`src/rtl/gcd_pkg.sv`:
```
// rtl/gcd_pkg.sv - shared state encoding, control-word type and defaults for the GCD controller
package gcd_pkg;

    localparam int DEFAULT_MAX_ITER = 255;

    typedef enum logic [2:0] {
        S_IDLE  = 3'd0,
        S_LOAD  = 3'd1,
        S_CMP   = 3'd2,
        S_SUBP  = 3'd3,
        S_SUBQ  = 3'd4,
        S_STORE = 3'd5,
        S_DONE  = 3'd6,
        S_FAULT = 3'd7
    } gcd_state_t;

    typedef struct packed {
        logic selp;
        logic selq;
        logic sela;
        logic selb;
        logic ldp;
        logic ldq;
        logic ldr;
    } ctrl_t;

    localparam ctrl_t CTRL_NONE  = 7'b0000000;
    localparam ctrl_t CTRL_LOAD  = 7'b1100110;
    localparam ctrl_t CTRL_SUBP  = 7'b0011100;
    localparam ctrl_t CTRL_SUBQ  = 7'b0000010;
    localparam ctrl_t CTRL_STORE = 7'b0000001;

    function automatic ctrl_t ctrl_for(input gcd_state_t s);
        case (s)
            S_LOAD:  return CTRL_LOAD;
            S_SUBP:  return CTRL_SUBP;
            S_SUBQ:  return CTRL_SUBQ;
            S_STORE: return CTRL_STORE;
            default: return CTRL_NONE;
        endcase
    endfunction

endpackage

```
`src/rtl/gcd_iter_counter.sv`:
```
// rtl/gcd_iter_counter.sv - saturating subtraction counter with limit flag
module gcd_iter_counter #(
    parameter int MAX = 255,
    parameter int W   = 8
) (
    input  logic         clk,
    input  logic         rst,
    input  logic         clr,
    input  logic         inc,
    output logic [W-1:0] count,
    output logic         limit_hit
);

    localparam logic [W-1:0] LIMIT = W'(MAX);

    always_ff @(posedge clk or posedge rst) begin
        if (rst) begin
            count <= '0;
        end else if (clr) begin
            count <= '0;
        end else if (inc && count != LIMIT) begin
            count <= count + W'(1);
        end
    end

    assign limit_hit = (count == LIMIT);

endmodule

```
`src/rtl/gcd_controller.sv`:
```
// rtl/gcd_controller.sv - Moore FSM sequencing the subtractive GCD datapath with an iteration limit
module gcd_controller
    import gcd_pkg::*;
#(
    parameter int MAX_ITER = DEFAULT_MAX_ITER,
    parameter int ITER_W   = 8
) (
    input  logic              clk,
    input  logic              rst,
    input  logic              start,
    input  logic              eq,
    input  logic              gth,
    output logic              Selp,
    output logic              Selq,
    output logic              Sela,
    output logic              Selb,
    output logic              Ldp,
    output logic              Ldq,
    output logic              Ldr,
    output logic              busy,
    output logic              done,
    output logic              err,
    output logic [ITER_W-1:0] iter_count
);

    gcd_state_t state, state_nx;
    ctrl_t      ctrl;
    logic       limit_hit;
    logic       cnt_clr, cnt_inc;

    assign cnt_clr = (state == S_IDLE) && start;
    assign cnt_inc = (state == S_SUBP) || (state == S_SUBQ);

    gcd_iter_counter #(
        .MAX (MAX_ITER),
        .W   (ITER_W)
    ) u_iter (
        .clk       (clk),
        .rst       (rst),
        .clr       (cnt_clr),
        .inc       (cnt_inc),
        .count     (iter_count),
        .limit_hit (limit_hit)
    );

    // eq wins over the limit so (0,0) and late convergence still finish cleanly
    always_comb begin
        state_nx = state;
        case (state)
            S_IDLE:  state_nx = start ? S_LOAD : S_IDLE;
            S_LOAD:  state_nx = S_CMP;
            S_CMP: begin
                if (eq)             state_nx = S_STORE;
                else if (limit_hit) state_nx = S_FAULT;
                else if (gth)       state_nx = S_SUBP;
                else                state_nx = S_SUBQ;
            end
            S_SUBP:  state_nx = S_CMP;
            S_SUBQ:  state_nx = S_CMP;
            S_STORE: state_nx = S_DONE;
            S_DONE:  state_nx = S_IDLE;
            S_FAULT: state_nx = S_IDLE;
            default: state_nx = S_IDLE;
        endcase
    end

    // Outputs are registered from the next state so they track the state register exactly
    always_ff @(posedge clk or posedge rst) begin
        if (rst) begin
            state <= S_IDLE;
            ctrl  <= CTRL_NONE;
            busy  <= 1'b0;
            done  <= 1'b0;
            err   <= 1'b0;
        end else begin
            state <= state_nx;
            ctrl  <= ctrl_for(state_nx);
            busy  <= (state_nx != S_IDLE);
            done  <= (state_nx == S_DONE);
            err   <= (state_nx == S_FAULT);
        end
    end

    assign Selp = ctrl.selp;
    assign Selq = ctrl.selq;
    assign Sela = ctrl.sela;
    assign Selb = ctrl.selb;
    assign Ldp  = ctrl.ldp;
    assign Ldq  = ctrl.ldq;
    assign Ldr  = ctrl.ldr;

endmodule

```
`config.mk`:
```
export PLATFORM = asap7
export DESIGN_NAME = gcd_controller
export DESIGN_NICKNAME = d
export VERILOG_FILES = /design/src/rtl/gcd_pkg.sv /design/src/rtl/gcd_iter_counter.sv /design/src/rtl/gcd_controller.sv
export SDC_FILE = /design/constraint.sdc
export NUM_CORES = 1
export LEC_CHECK = 0
export BUFFER_PORTS_ARGS = -buffer_cell BUFx2_ASAP7_75t_R
export CAP_MARGIN = 20
export CORE_MARGIN = 1
export CORE_UTILIZATION = 49
export CORNER = TC
export CTS_BUF_LIST = BUFx16f_ASAP7_75t_R
export DETAILED_ROUTE_END_ITERATION = 6
export PLACE_DENSITY = 0.81
export SETUP_SLACK_MARGIN = 5.0
export SLEW_MARGIN = 20
export SYNTH_ARGS = -nofsm -noshare
export SYNTH_HDL_FRONTEND = slang
export SYNTH_HIERARCHICAL = 1
export SYNTH_MINIMUM_KEEP_SIZE = 0
export SYNTH_SLANG_ARGS = --single-unit
```
`constraint.sdc`:
```
# times in ps, capacitances in fF
create_clock -name clk -period 262 [get_ports clk]
set_clock_uncertainty 5 [all_clocks]
set_input_delay 52.4 -clock clk [delete_from_list [all_inputs] [get_ports clk]]
set_output_delay 52.4 -clock clk [all_outputs]
set_load 0.5 [all_outputs]
```
Yosys cells after proc, flatten, opt, wreduce, memory -nomap -nowiden
Index checks and enable logic that the tools add are counted.

Flip-flop bits (word level): 21. Bits in latches: 0. Bits in writable memories: 0. Bits in read-only memories: 0. Input bits: 5. Output and inout bits: 18. Memories kept: 0.

Add/sub/neg operators: 1. $mul: 0. Divide/modulo/power cells: 0. Order comparisons: 0. Eq/ne operators: 15. Shift-type cells: 0. Mux-type cells: 8. Bitwise operators: 0. Reduce and logical (&&, ||, !) cells: 8.

Operators by type and width (count): case mux 7 bit (4 select lines) (1); equality test 3 bit (second input constant) (8); two-way mux 8 bit (2); case mux 3 bit (5 select lines) (1); equality test 3 x 2 -> 1 bit (second input constant) (3); two-way mux 3 bit (3); adder 8 x 1 -> 8 bit (second input constant) (1); equality test 8 bit (second input constant) (1); != test 8 bit (second input constant) (1); equality test 3 x 1 -> 1 bit (second input constant) (2); logical NOT 3 bit (1); nonzero test 3 bit (1); OR reduction 3 bit (1); logical AND 1 bit (2); nonzero test 2 bit (1); OR reduction 2 bit (1); logical OR 1 bit (1); two-way mux 1 bit (1).

Longest topological paths before layout
Gate-level depths: netlist of run 1.

Word-level depth: 6. Gate-level depth with buffers: 8.

Modules after synthesis
The synthesis of run 1 kept the hierarchy.

By module, submodules not included: gcd_controller (times used 1, cells an instance 56, area each 7.771 um^2); gcd_iter_counter (times used 1, cells an instance 48, area each 6.503 um^2).

Worst setup path after synthesis of run 1
OpenSTA, ideal clock, no wires.

Path type: register to register. Start: reg state[2]. End: reg u_iter.count[6]. Arrival: 242.8 ps. Data required time: 237.1 ps. Setup slack: -5.6 ps. Stages on the path, launching flop included: 8. Clock period less this slack: 267.6 ps. Cells stage by stage: DFFASRHQNx1 INVx1 AND3x1 AO21x1 INVx1 OR3x1 NAND2x1 AND3x2.

Cells in the longest elaborated chain, start to end: 4.

RTL lines: from (decl) (line gcd_controller.sv:26) `gcd_state_t state, state_nx;`; from (signal assigned) (line gcd_controller.sv:76) `state <= state_nx;`; equality test 3 x 2 -> 1 bit / equality test 3 bit (equally long branches) (line gcd_controller.sv:32) `assign cnt_inc = (state == S_SUBP) || (state == S_SUBQ);`; logical OR 1 bit (*) (line gcd_controller.sv:32); named net cnt_inc (line gcd_controller.sv:29) `logic cnt_clr, cnt_inc;`; logical AND 1 bit (*) (line gcd_iter_counter.sv:21) `end else if (inc && count != LIMIT) begin`; nonzero test 2 bit (no line) (*); to (signal assigned) (line gcd_iter_counter.sv:22) `count <= count + W'(1);`; to (decl) (line gcd_iter_counter.sv:10) `output logic [W-1:0] count,`.

The timed path passes the listed nets; every way through them passes the cells marked *. A chain may end at the register's enable or synchronous reset.

Worst setup path after layout of run 1
Start: reg state[1]. End: reg u_iter.count[3].

The elaborated chain is that of the path after synthesis.

==> results of run 1 <==
[layout make-up]
cell class / count / area [µm²]
tie: 19 / 0.831
clock buffer: 3 / 0.962
fill: 116 / 7.44
tap: 38 / 1.11
multi-input combinational: 54 / 5.55
sequential: 19 / 7.20
timing repair buffer: 38 / 3.12
clock inverter: 1 / 0.0437
inverter: 26 / 1.17
[worst max path at each step]
stage / slack, ps / start / endpoint
floorplan: 0.5 / state[2]$_DFF_PP0_ / u_iter/count[6]$_DFFE_PP0P_
global placement: 11 / state[2]$_DFF_PP0_ / u_iter/count[6]$_DFFE_PP0P_
detailed placement: 4 / state[1]$_DFF_PP0_ / u_iter/count[3]$_DFFE_PP0P_
CTS: 8 / u_iter/count[4]$_DFFE_PP0P_ / state[2]$_DFF_PP0_
global route: 3 / state[1]$_DFF_PP0_ / u_iter/count[3]$_DFFE_PP0P_
finish: 6 / state[1]$_DFF_PP0_ / u_iter/count[3]$_DFFE_PP0P_
[per-stage QoR]
stage | instance area [µm²] | power [mW] | hold WS [ps] | cells
after floorplan | 15.0 | 0.219 | 43.0 | 121
after global placement | 18.6 | 0.267 | 56.1 | 190
after detailed placement | 18.6 | 0.269 | 56.5 | 190
after CTS | 19.6 | 0.384 | 29.4 | 194
after global routing | 20.0 | 0.405 | 29.9 | 198
final | 20.0 | 0.393 | 28.5 | 198
[kinds of logic after synthesis]
logic type | synth area share
simple gates | 0.245
buf+inv | 0.101
flops | 0.505
compound gates | 0.131
other cells | 0.00613
xor+xnor | 0.0123
[flip-flops by register name (all words and copies together) (netlist names)]
signal        flops
Selp              1
Sela              1
Ldr               1
done              1
u_iter/count      8
Ldq               1
Ldp               1
err               1
busy              1
state             3
[cell usage in the layout, fill, tap and decap left out]
cell / Yosys / layout
AND2x2: 3 / 3
AND2x4: 1 / 1
AND3x1: 5 / 5
AND3x2: 2 / 2
AND3x4: 1 / 1
AND4x1: 2 / 2
AO21x1: 6 / 5
AO21x2: 2 / 3
AO221x1: 1 / 1
AOI211x1: 1 / 1
AOI21x1: 3 / 3
BUFx16f: 0 / 3
BUFx2: 2 / 22
BUFx3: 0 / 14
BUFx6f: 1 / 2
DFFASRHQNx1: 19 / 19
INVx1: 25 / 25
INVx2: 1 / 2
NAND2x1: 4 / 4
NOR2x1: 6 / 6
NOR3x1: 1 / 1
OA211x2: 3 / 3
OAI21x1: 1 / 1
OR2x2: 3 / 3
OR3x1: 6 / 6
OR4x1: 1 / 1
OR5x1: 1 / 1
TIEHIx1: 2 / 19
XNOR2x1: 1 / 1
[critical path: cells and delay by family (launching register included)]
kind                   cells  cell delay, ps
and+or+nand+nor            3              64
AOI/OAI and AO/OA          2              74
DFF                        1              66
buffers and inverters      1              27
[cells in the mapped netlist (all sizes together)]
master     number
TIEHI           2
BUF             3
AND2            4
OA211           3
OR3             6
AOI21           3
INV            26
OR5             1
OR2             3
AND3            8
OR4             1
AO21            8
XNOR2           1
NAND2           4
AND4            2
NOR2            6
DFFASRHQN      19
AOI211          1
NOR3            1
AO221           1
OAI21           1
[metal layers]
layer  track usage  up-vias
M2           0.134      596
M1               -      419
M4          0.0295       14
M5          0.0302        2
M7               0        -
M3           0.126       67
M6               0        0
[where the power goes]
part / switching [mW] / internal [mW]
logic: 0.0803 / 0.0896
clock network: 0.0328 / 0.0799
registers: 0.0118 / 0.0984
total: 0.125 / 0.268
[what timing repair did]
item                       4_1_cts  5_1_grt
gates resized for setup          1        0
pin swaps                        0        2
setup endpoints to repair        2        3
setup buffers                    0        4
gates cloned                     0        0
==> metrics, run 1 <==
CTS tree built; crit-path cells BUFx6f, AND3x1, AO21x2, OA211x2, NAND2x1, AND3x2; final worst path period share 0.976; M4 WL 33 µm; clock slew at reported path FFs roughly 10 ps; fin. max-slew vios 0; total congestion overflow 0; CTS Buffer Depth 2; first-pass GRT wire length approximately 430 µm; Post-Synthesis Cells 104; R2R Path End u_iter/count[3]$_DFFE_PP0P_; register area share after synthesis 0.505; vias in the first global route between 900 and 1k; later-pin clock latency in the skew report around 36 ps; DRC viols 0; final setup violation count 0; Yosys warning count 33; post-synth top area cell DFFASRHQNx1; Wirelength per Cell about 1.4 µm; cells on worst reg2reg path 6; layout cell share with drive strength beyond 1 0.369; starting density of the core 0.520; Post-Syn Area per Cell ~0.14 µm²; layout net count 166; Unique masters post-synth 27; slowest stage delay, CP 66 ps; run status completed; worst r2r src state[1]$_DFF_PP0_; Worst Tran Pin Value approximately 90 ps; largest net degree at the start of global routing 12; kind of critical path reg -> reg; CTS root buf BUFx16f; # port buffers 22; Seq cells post-synth 19; DRT antenna net count 0; wl on M2 between 90 and 100 µm; leak pwr between 15 and 20 nW; gr usage total 0.0645; DR vias/cell between 5 and 6; die extent in x 7.40 µm; row count 19; r2r setup slk approximately 6.3 ps; Synth-to-Final Area Change 40.0%; setup TNS 0 ps; die height ~7.4 µm; fmax ~3900 MHz; crit path max-delay cell type DFFASRHQNx1; DR WL M3 roughly 140 µm; CP arrival ~270 ps; HP Class in -> async; Synth top area share 0.505; vias roughly 1.1k; total routed wirelength around 280 µm; crit-path max FO 6; Peak VDD IR around 0.011 V; 1st-iter DRT viols 12; Critical Path RT 275 ps; crit path launch type flop; total CTS buffers 3; GP Congestion roughly 0.48; hold_buf cts 0; max cap viols 0; DP HPWL about 200 µm; final hold viol count 0; RSZ-0062 raised after global routing yes; Tmin final 256 ps; CP endpoint kind flop; core area approximately 27 µm²; fin util 0.729; CTS H-tree depth 1; Pre-Repair DR Iteration Count 2; slew margin rel. 0.717; pwr dens a little under 20000 nW/µm²; worst setup margin 6.25 ps; Area contributors post-synth DFFASRHQNx1, INVx1, AO21x1; Die ar. between 50 and 60 µm²; Mapped Area between 10 and 15 µm²; Antenna Cells 0; DP Worst Slack about 4.5 ps; num ports 23; # clock sinks 19
Power figures use the tool's default switching activity.
==> run 2: changes to the inputs <==
--- a/config.mk
+++ b/config.mk
@@ -8,11 +8,11 @@
 export BUFFER_PORTS_ARGS = -buffer_cell BUFx2_ASAP7_75t_R
 export CAP_MARGIN = 20
 export CORE_MARGIN = 1
-export CORE_UTILIZATION = 49
+export CORE_UTILIZATION = 54
 export CORNER = TC
 export CTS_BUF_LIST = BUFx16f_ASAP7_75t_R
 export DETAILED_ROUTE_END_ITERATION = 6
-export PLACE_DENSITY = 0.81
+export PLACE_DENSITY = 0.85
 export SETUP_SLACK_MARGIN = 5.0
 export SLEW_MARGIN = 20
 export SYNTH_ARGS = -nofsm -noshare
==> constraint.sdc (replaced) <==
# times in ps, capacitances in fF
create_clock -name clk -period 240 [get_ports clk]
set_clock_uncertainty 5 [all_clocks]
set_input_delay 48 -clock clk [delete_from_list [all_inputs] [get_ports clk]]
set_output_delay 48 -clock clk [all_outputs]
set_load 0.5 [all_outputs]
==> metrics, run 2 (synthesis results as in run 1) <==
run status complete, but fails checks (was completed); failing checks setup timing; worst r2r src u_iter/count[2]$_DFFE_PP0P_ (was state[1]$_DFF_PP0_); total routed wirelength 290 µm (was 277 µm); # clock sinks 19 (unchanged); area of the multi-input gates 5.55 µm² (unchanged); sequential cell area 7.20 µm² (unchanged); vias in the first global route 1105 (was 963); kind of critical path reg -> reg (unchanged); max cap viols 0 (unchanged); hold_buf cts 0 (unchanged); crit path launch type flop (unchanged); crit-path max FO 4 (was 6); commonest cells after routing, fill and taps aside INVx1, BUFx3, BUFx2 (was INVx1, BUFx2, DFFASRHQNx1, TIEHIx1, BUFx3); DP Worst Slack -9.49 ps (was 4.50 ps); Wirelength per Cell 1.43 µm (was 1.40 µm); DR vias/cell 5.44 (was 5.55); fin util 0.829 (was 0.729); layout net count 173 (was 166); CTS root buf BUFx16f (unchanged); Fill cells 100 (was 116); Largest register FFs 8 (unchanged); Power Total 0.432 mW (was 0.393 mW); r2r setup slk -9 ps (was 6 ps); CTS H-tree depth 1 (unchanged); die height 7.14 µm (was 7.40 µm); CP endpoint kind flop (unchanged); leak pwr 16.7 nW (was 15.7 nW); RSZ-0062 raised after global routing yes (unchanged); num ports 23 (unchanged); layout cell share with drive strength beyond 1 0.407 (was 0.369); placed cell count 196 (was 190); DP HPWL 213 µm (was 200 µm); DRT antenna net count 0 (unchanged); CTS Buffer Depth 2 (unchanged); first-pass GRT wire length 485 µm (was 426 µm); DRC viols 0 (unchanged); biggest regs u_iter/count: 8 flops, state: 3 flops (unchanged); Tmin final 249 ps (was 256 ps); CTS tree built (unchanged); gr usage total 0.0767 (was 0.0645); pwr dens 21100 nW/µm² (was 19600 nW/µm²); final worst path period share 1.04 (was 0.976); fin. max-slew vios 0 (unchanged); worst setup margin -8.93 ps (was 6.25 ps); core area 24.7 µm² (was 27.4 µm²); Synth-to-Final Area Change 43.3% (was 40.0%); CP arrival 262 ps (was 268 ps); # port buffers 22 (unchanged); slew margin rel. 0.713 (was 0.717); cells on worst reg2reg path 5 (was 6); largest net degree at the start of global routing 12 (unchanged); final hold viol count 0 (unchanged); Antenna Cells 0 (unchanged); Pre-Repair DR Iteration Count 2 (unchanged); 1st-iter DRT viols 18 (was 12); GP Congestion 0.476 (was 0.477); clock slew at reported path FFs 10 ps (about the same); vias 1104 (was 1098); Layout Cells excl Fill 203 (was 198); total CTS buffers 3 (unchanged); R2R Path End u_iter/count[6]$_DFFE_PP0P_ (was u_iter/count[3]$_DFFE_PP0P_); final setup violation count 3 (was 0); starting density of the core 0.579 (was 0.520); later-pin clock latency in the skew report 36 ps (about the same); Largest Register u_iter/count (unchanged); total congestion overflow 0 (unchanged); row count 18 (was 19); die extent in x 7.14 µm (was 7.40 µm); HP Class in -> async (unchanged); fmax 4020 MHz (was 3910 MHz); Worst Tran Pin Value 91.8 ps (was 90.4 ps); Peak VDD IR 0.0110 V (was 0.0105 V); Die ar. 51.0 µm² (was 54.7 µm²); Critical Path RT 253 ps (was 275 ps)
-- run 2: changes by cell type in the layout (fill, tap and decap cells not counted), sizes merged --
cell  previous run  this run
BUF             41        48
-- run 2: worst max-delay path by stage --
stage / cells after the start / from / endpoint / slack [ps]
floorplan: 7 / state[2]$_DFF_PP0_ / u_iter/count[6]$_DFFE_PP0P_ / -21
global placement: 5 / u_iter/count[3]$_DFFE_PP0P_ / u_iter/count[6]$_DFFE_PP0P_ / -5
detailed placement: 5 / u_iter/count[3]$_DFFE_PP0P_ / u_iter/count[6]$_DFFE_PP0P_ / -9
CTS: 5 / u_iter/count[0]$_DFFE_PP0P_ / u_iter/count[6]$_DFFE_PP0P_ / -6
global route: 5 / u_iter/count[2]$_DFFE_PP0P_ / u_iter/count[6]$_DFFE_PP0P_ / -15
finish: 5 / u_iter/count[2]$_DFFE_PP0P_ / u_iter/count[6]$_DFFE_PP0P_ / -9
-- run 2: layout make-up --
type | count | share of cell area
well taps | 36 | 0.0513
clock inverters | 1 | 0.00285
clock buffers | 3 | 0.0470
repair buffers | 45 | 0.177
tie cells | 19 | 0.0406
inverters | 26 | 0.0577
multi-input cells | 54 | 0.272
flip-flops and latches | 19 | 0.352
-- run 2: routing by layer --
layer,routed length (µm),up-vias,GRT usage
M1,-,434,-
M2,87,574,0.152
M3,154,83,0.173
M4,38,13,0.0240
M5,9,0,0.0237
M6,0,0,0
M7,0,-,0
-- run 2: per-stage QoR --
stage / hold WS, ps / cell area (µm²) / setup TNS [ps]
after global placement: 61.4 / 19.1 / -4.98
after floorplan: 38.6 / 15.0 / -104
after global routing: 25.7 / 20.5 / -63.2
final: 24.1 / 20.5 / -15.2
after detailed placement: 62.6 / 19.1 / -16.7
after CTS: 24.9 / 20.4 / -9.60
-- run 2: what timing repair did --
action | CTS | global route
setup endpoints to repair | 11 | 13
hold endpoints to repair | 0 | 0
setup buffers | 2 | 1
resized for setup | 1 | 1
pin swaps | 6 | 6
-- run 2: worst max-delay path, cell delays in order, from the launching register on --
cell         delay [ps]
DFFASRHQNx1          58
OR5x1                63
BUFx3                27
OR3x1                36
NAND2x1              14
AND3x2               28
-- run 2: where the power goes --
part	internal, mW	total (mW)	leakage, nW	switching (mW)
Combinational	0.0985	0.190	12.2	0.0911
Clock	0.0876	0.124	1.59	0.0363
Sequential	0.107	0.119	2.92	0.0115
==> run 3: changes to the inputs <==
--- a/config.mk
+++ b/config.mk
@@ -17,6 +17,4 @@
 export SLEW_MARGIN = 20
 export SYNTH_ARGS = -nofsm -noshare
 export SYNTH_HDL_FRONTEND = slang
-export SYNTH_HIERARCHICAL = 1
-export SYNTH_MINIMUM_KEEP_SIZE = 0
 export SYNTH_SLANG_ARGS = --single-unit
==> metrics, run 3 <==
run status complete, but fails checks (unchanged); failing checks setup timing (unchanged); area of the multi-input gates 5.67 µm² (was 5.55 µm²); ys async rst share 1.00 (unchanged); Tmin final 255 ps (was 249 ps); Mapped Area 14.3 µm² (about the same); final setup violation count 9 (was 3); DRC viols 0 (unchanged); Seq cells post-synth 19 (unchanged); fmax 3920 MHz (was 4020 MHz); Synth-to-Final Area Change 46.2% (was 43.3%); Worst Tran Pin Value 155 ps (was 91.8 ps); die height 7.15 µm (was 7.14 µm); CTS H-tree depth 1 (unchanged); crit path launch type flop (unchanged); Yosys warning count 1 (was 33); CP arrival 267 ps (was 262 ps); crit-path max FO 4 (unchanged); Peak VDD IR 0.0158 V (was 0.0110 V); num ports 23 (unchanged); CP endpoint kind flop (unchanged); starting density of the core 0.581 (was 0.579); Power Total 0.515 mW (was 0.432 mW); CTS Buffer Depth 2 (unchanged); die extent in x 7.15 µm (was 7.14 µm); register area share after synthesis 0.503 (was 0.505); clock slew at reported path FFs 11 ps (was 10 ps); hold_buf cts 0 (unchanged); sequential cell area 7.20 µm² (unchanged); DR vias/cell 5.50 (was 5.44); leak pwr 18.0 nW (was 16.7 nW); Final Cell Area 21.0 µm² (was 20.5 µm²); final hold viol count 0 (unchanged); count leader, synth INVx1 (unchanged); HP Class in -> async (unchanged); Critical Path RT 252 ps (was 253 ps); first-pass GRT wire length 463 µm (was 485 µm); top_reg_cell synth DFFASRHQNx1 (unchanged); Cell Area, Placed 19.0 µm² (was 19.1 µm²); Fill cells 99 (was 100); total routed wirelength 300 µm (was 290 µm); GP Congestion 0.501 (was 0.476); most common cell after layout, fill and taps aside INVx1; total congestion overflow 0 (unchanged); WP depth 6 (was 5); fin. max-slew vios 0 (unchanged); RSZ-0062 raised after global routing yes (unchanged); CTS tree built (unchanged); Buf+Inv Stages, Crit Path 1 (unchanged); Wirelength per Cell 1.49 µm (was 1.43 µm); total CTS buffers 3 (unchanged); largest net degree at the start of global routing 20 (was 12); commonest cells after routing, fill and taps aside INVx1, BUFx2, DFFASRHQNx1, TIEHIx1, BUFx3 (was INVx1, BUFx3, BUFx2); CTS root buf BUFx16f (unchanged); DRT antenna net count 0 (unchanged); crit-path cells OR4x2, BUFx6f, OR2x2, AO21x1, OA21x2, AOI211x1 (was OR5x1, BUFx3, OR3x1, NAND2x1, AND3x2); slowest stage delay, CP 62 ps (was 63 ps); cells on worst reg2reg path 6 (was 5); crit path max-delay cell type DFFASRHQNx1 (was OR5x1); list of most frequent post-synthesis cells INVx1, DFFASRHQNx1, OR3x1, AO21x1 (was INVx1, DFFASRHQNx1, AO21x1, NOR2x1, OR3x1); gr usage total 0.0728 (was 0.0767); vias 1112 (was 1104); max cap viols 0 (unchanged); Post-Syn Area per Cell 0.141 µm² (was 0.137 µm²); kind of critical path reg -> reg (unchanged); Synth top area share 0.503 (was 0.505); Antenna Cells 0 (unchanged); slew margin rel. 0.517 (was 0.713); DP Worst Slack -15.3 ps (was -9.49 ps); later-pin clock latency in the skew report 37 ps (was 36 ps); worst setup margin -15.2 ps (was -8.93 ps); Largest register FFs 8 (unchanged); DP HPWL 207 µm (was 213 µm); Pre-Repair DR Iteration Count 2 (unchanged); # port buffers 22 (unchanged); # clock sinks 19 (unchanged); Largest Register u_iter.count (was u_iter/count); core area 24.7 µm² (unchanged); layout net count 172 (was 173); Unique masters post-synth 27 (unchanged); pwr dens 24600 nW/µm² (was 21100 nW/µm²); Post-Synthesis Cells 102 (was 104); Die ar. 51.1 µm² (was 51.0 µm²); final worst path period share 1.06 (was 1.04); 1st-iter DRT viols 31 (was 18); row count 18 (unchanged); post-synth top area cell DFFASRHQNx1 (unchanged); CP top delay family simple AND/OR/NAND/NOR gates (unchanged); Area contributors post-synth DFFASRHQNx1, INVx1, OR3x1 (was DFFASRHQNx1, INVx1, AO21x1); biggest regs u_iter.count: 8 flops, state: 3 flops (was u_iter/count: 8 flops, state: 3 flops); layout cell share with drive strength beyond 1 0.494 (was 0.407); vias in the first global route 1023 (was 1105)
-- run 3: cell types whose count changed after synthesis, moves of 3 or more --
cell,previous run,this run
OA21x2,0,3
NAND2x1,4,0
AND3x1,5,2
NOR2x1,6,3
OAI21x1,1,4
-- run 3: layer usage --
metal | vias up | global-route usage | wire length [µm]
M7 | - | 0 | 0
M6 | 0 | 0 | 0
M5 | 0 | 0.0313 | 14
M4 | 17 | 0.0265 | 31
M3 | 67 | 0.143 | 152
M2 | 603 | 0.157 | 100
M1 | 425 | - | -
-- run 3: final cells by class --
type,count,share of cell area
clock buffer,3,0.0459
tie,19,0.0397
tap,36,0.0501
multi-input combinational,51,0.271
sequential,19,0.344
timing repair buffer,45,0.184
clock inverter,1,0.00278
inverter,28,0.0633
-- run 3: timing repair --
| action | CTS | global route |
|---|---|---|
| setup buffers | 4 | 2 |
| gates resized for setup | 7 | 1 |
| pin swaps | 8 | 10 |
| endpoints found under the setup margin | 13 | 16 |
| hold endpoints to repair | 0 | 0 |
-- run 3: logic make-up after synthesis --
kind of cell / Yosys count / share of synthesized area
xor+xnor: 3 / 0.0346
other cells: 1 / 0.00305
simple gates: 27 / 0.180
buf+inv: 31 / 0.112
flops: 19 / 0.503
compound gates: 21 / 0.168
-- run 3: through the flow --
step	TNS, ps	hold WS, ps	utilization	instances
4_1_cts	-58.3	44.8	0.840	200
2_1_floorplan	-112	59.4	-	120
3_3_place_gp	-29.6	73.6	0.770	192
6_report	-91.2	43.8	0.849	202
5_1_grt	-131	49.3	0.849	202
3_5_place_dp	-51.6	74.6	0.770	192
-- run 3: worst reg2reg max path: stages, from the launching register on --
cell and delay, ps:
DFFASRHQNx1 62, OR4x2 58, BUFx6f 24, OR2x2 26
AO21x1 23, OA21x2 24, AOI211x1 14
-- run 3: power breakdown --
| group | total (mW) | internal (mW) | leakage (nW) | switching (mW) |
|---|---|---|---|---|
| Sequential | 0.127 | 0.108 | 2.91 | 0.0181 |
| Clock | 0.125 | 0.0876 | 1.59 | 0.0371 |
| Combinational | 0.264 | 0.147 | 13.5 | 0.116 |
| Total | 0.515 | 0.343 | 18.0 | 0.172 |
-- run 3: final timing paths --
path / from / to / slack (ps)
max: u_iter.count[2]$_DFFE_PP0P_ / u_iter.count[6]$_DFFE_PP0P_ / -15
max in group asynchronous: rst / u_iter.count[0]$_DFFE_PP0P_ / 159
min in group clk: gth / Sela$_DFF_PP0_ / 53
min: rst / Sela$_DFF_PP0_ / 44
min reg2reg: u_iter.count[7]$_DFFE_PP0P_ / u_iter.count[6]$_DFFE_PP0P_ / 72
max reg2reg: u_iter.count[2]$_DFFE_PP0P_ / u_iter.count[6]$_DFFE_PP0P_ / -15
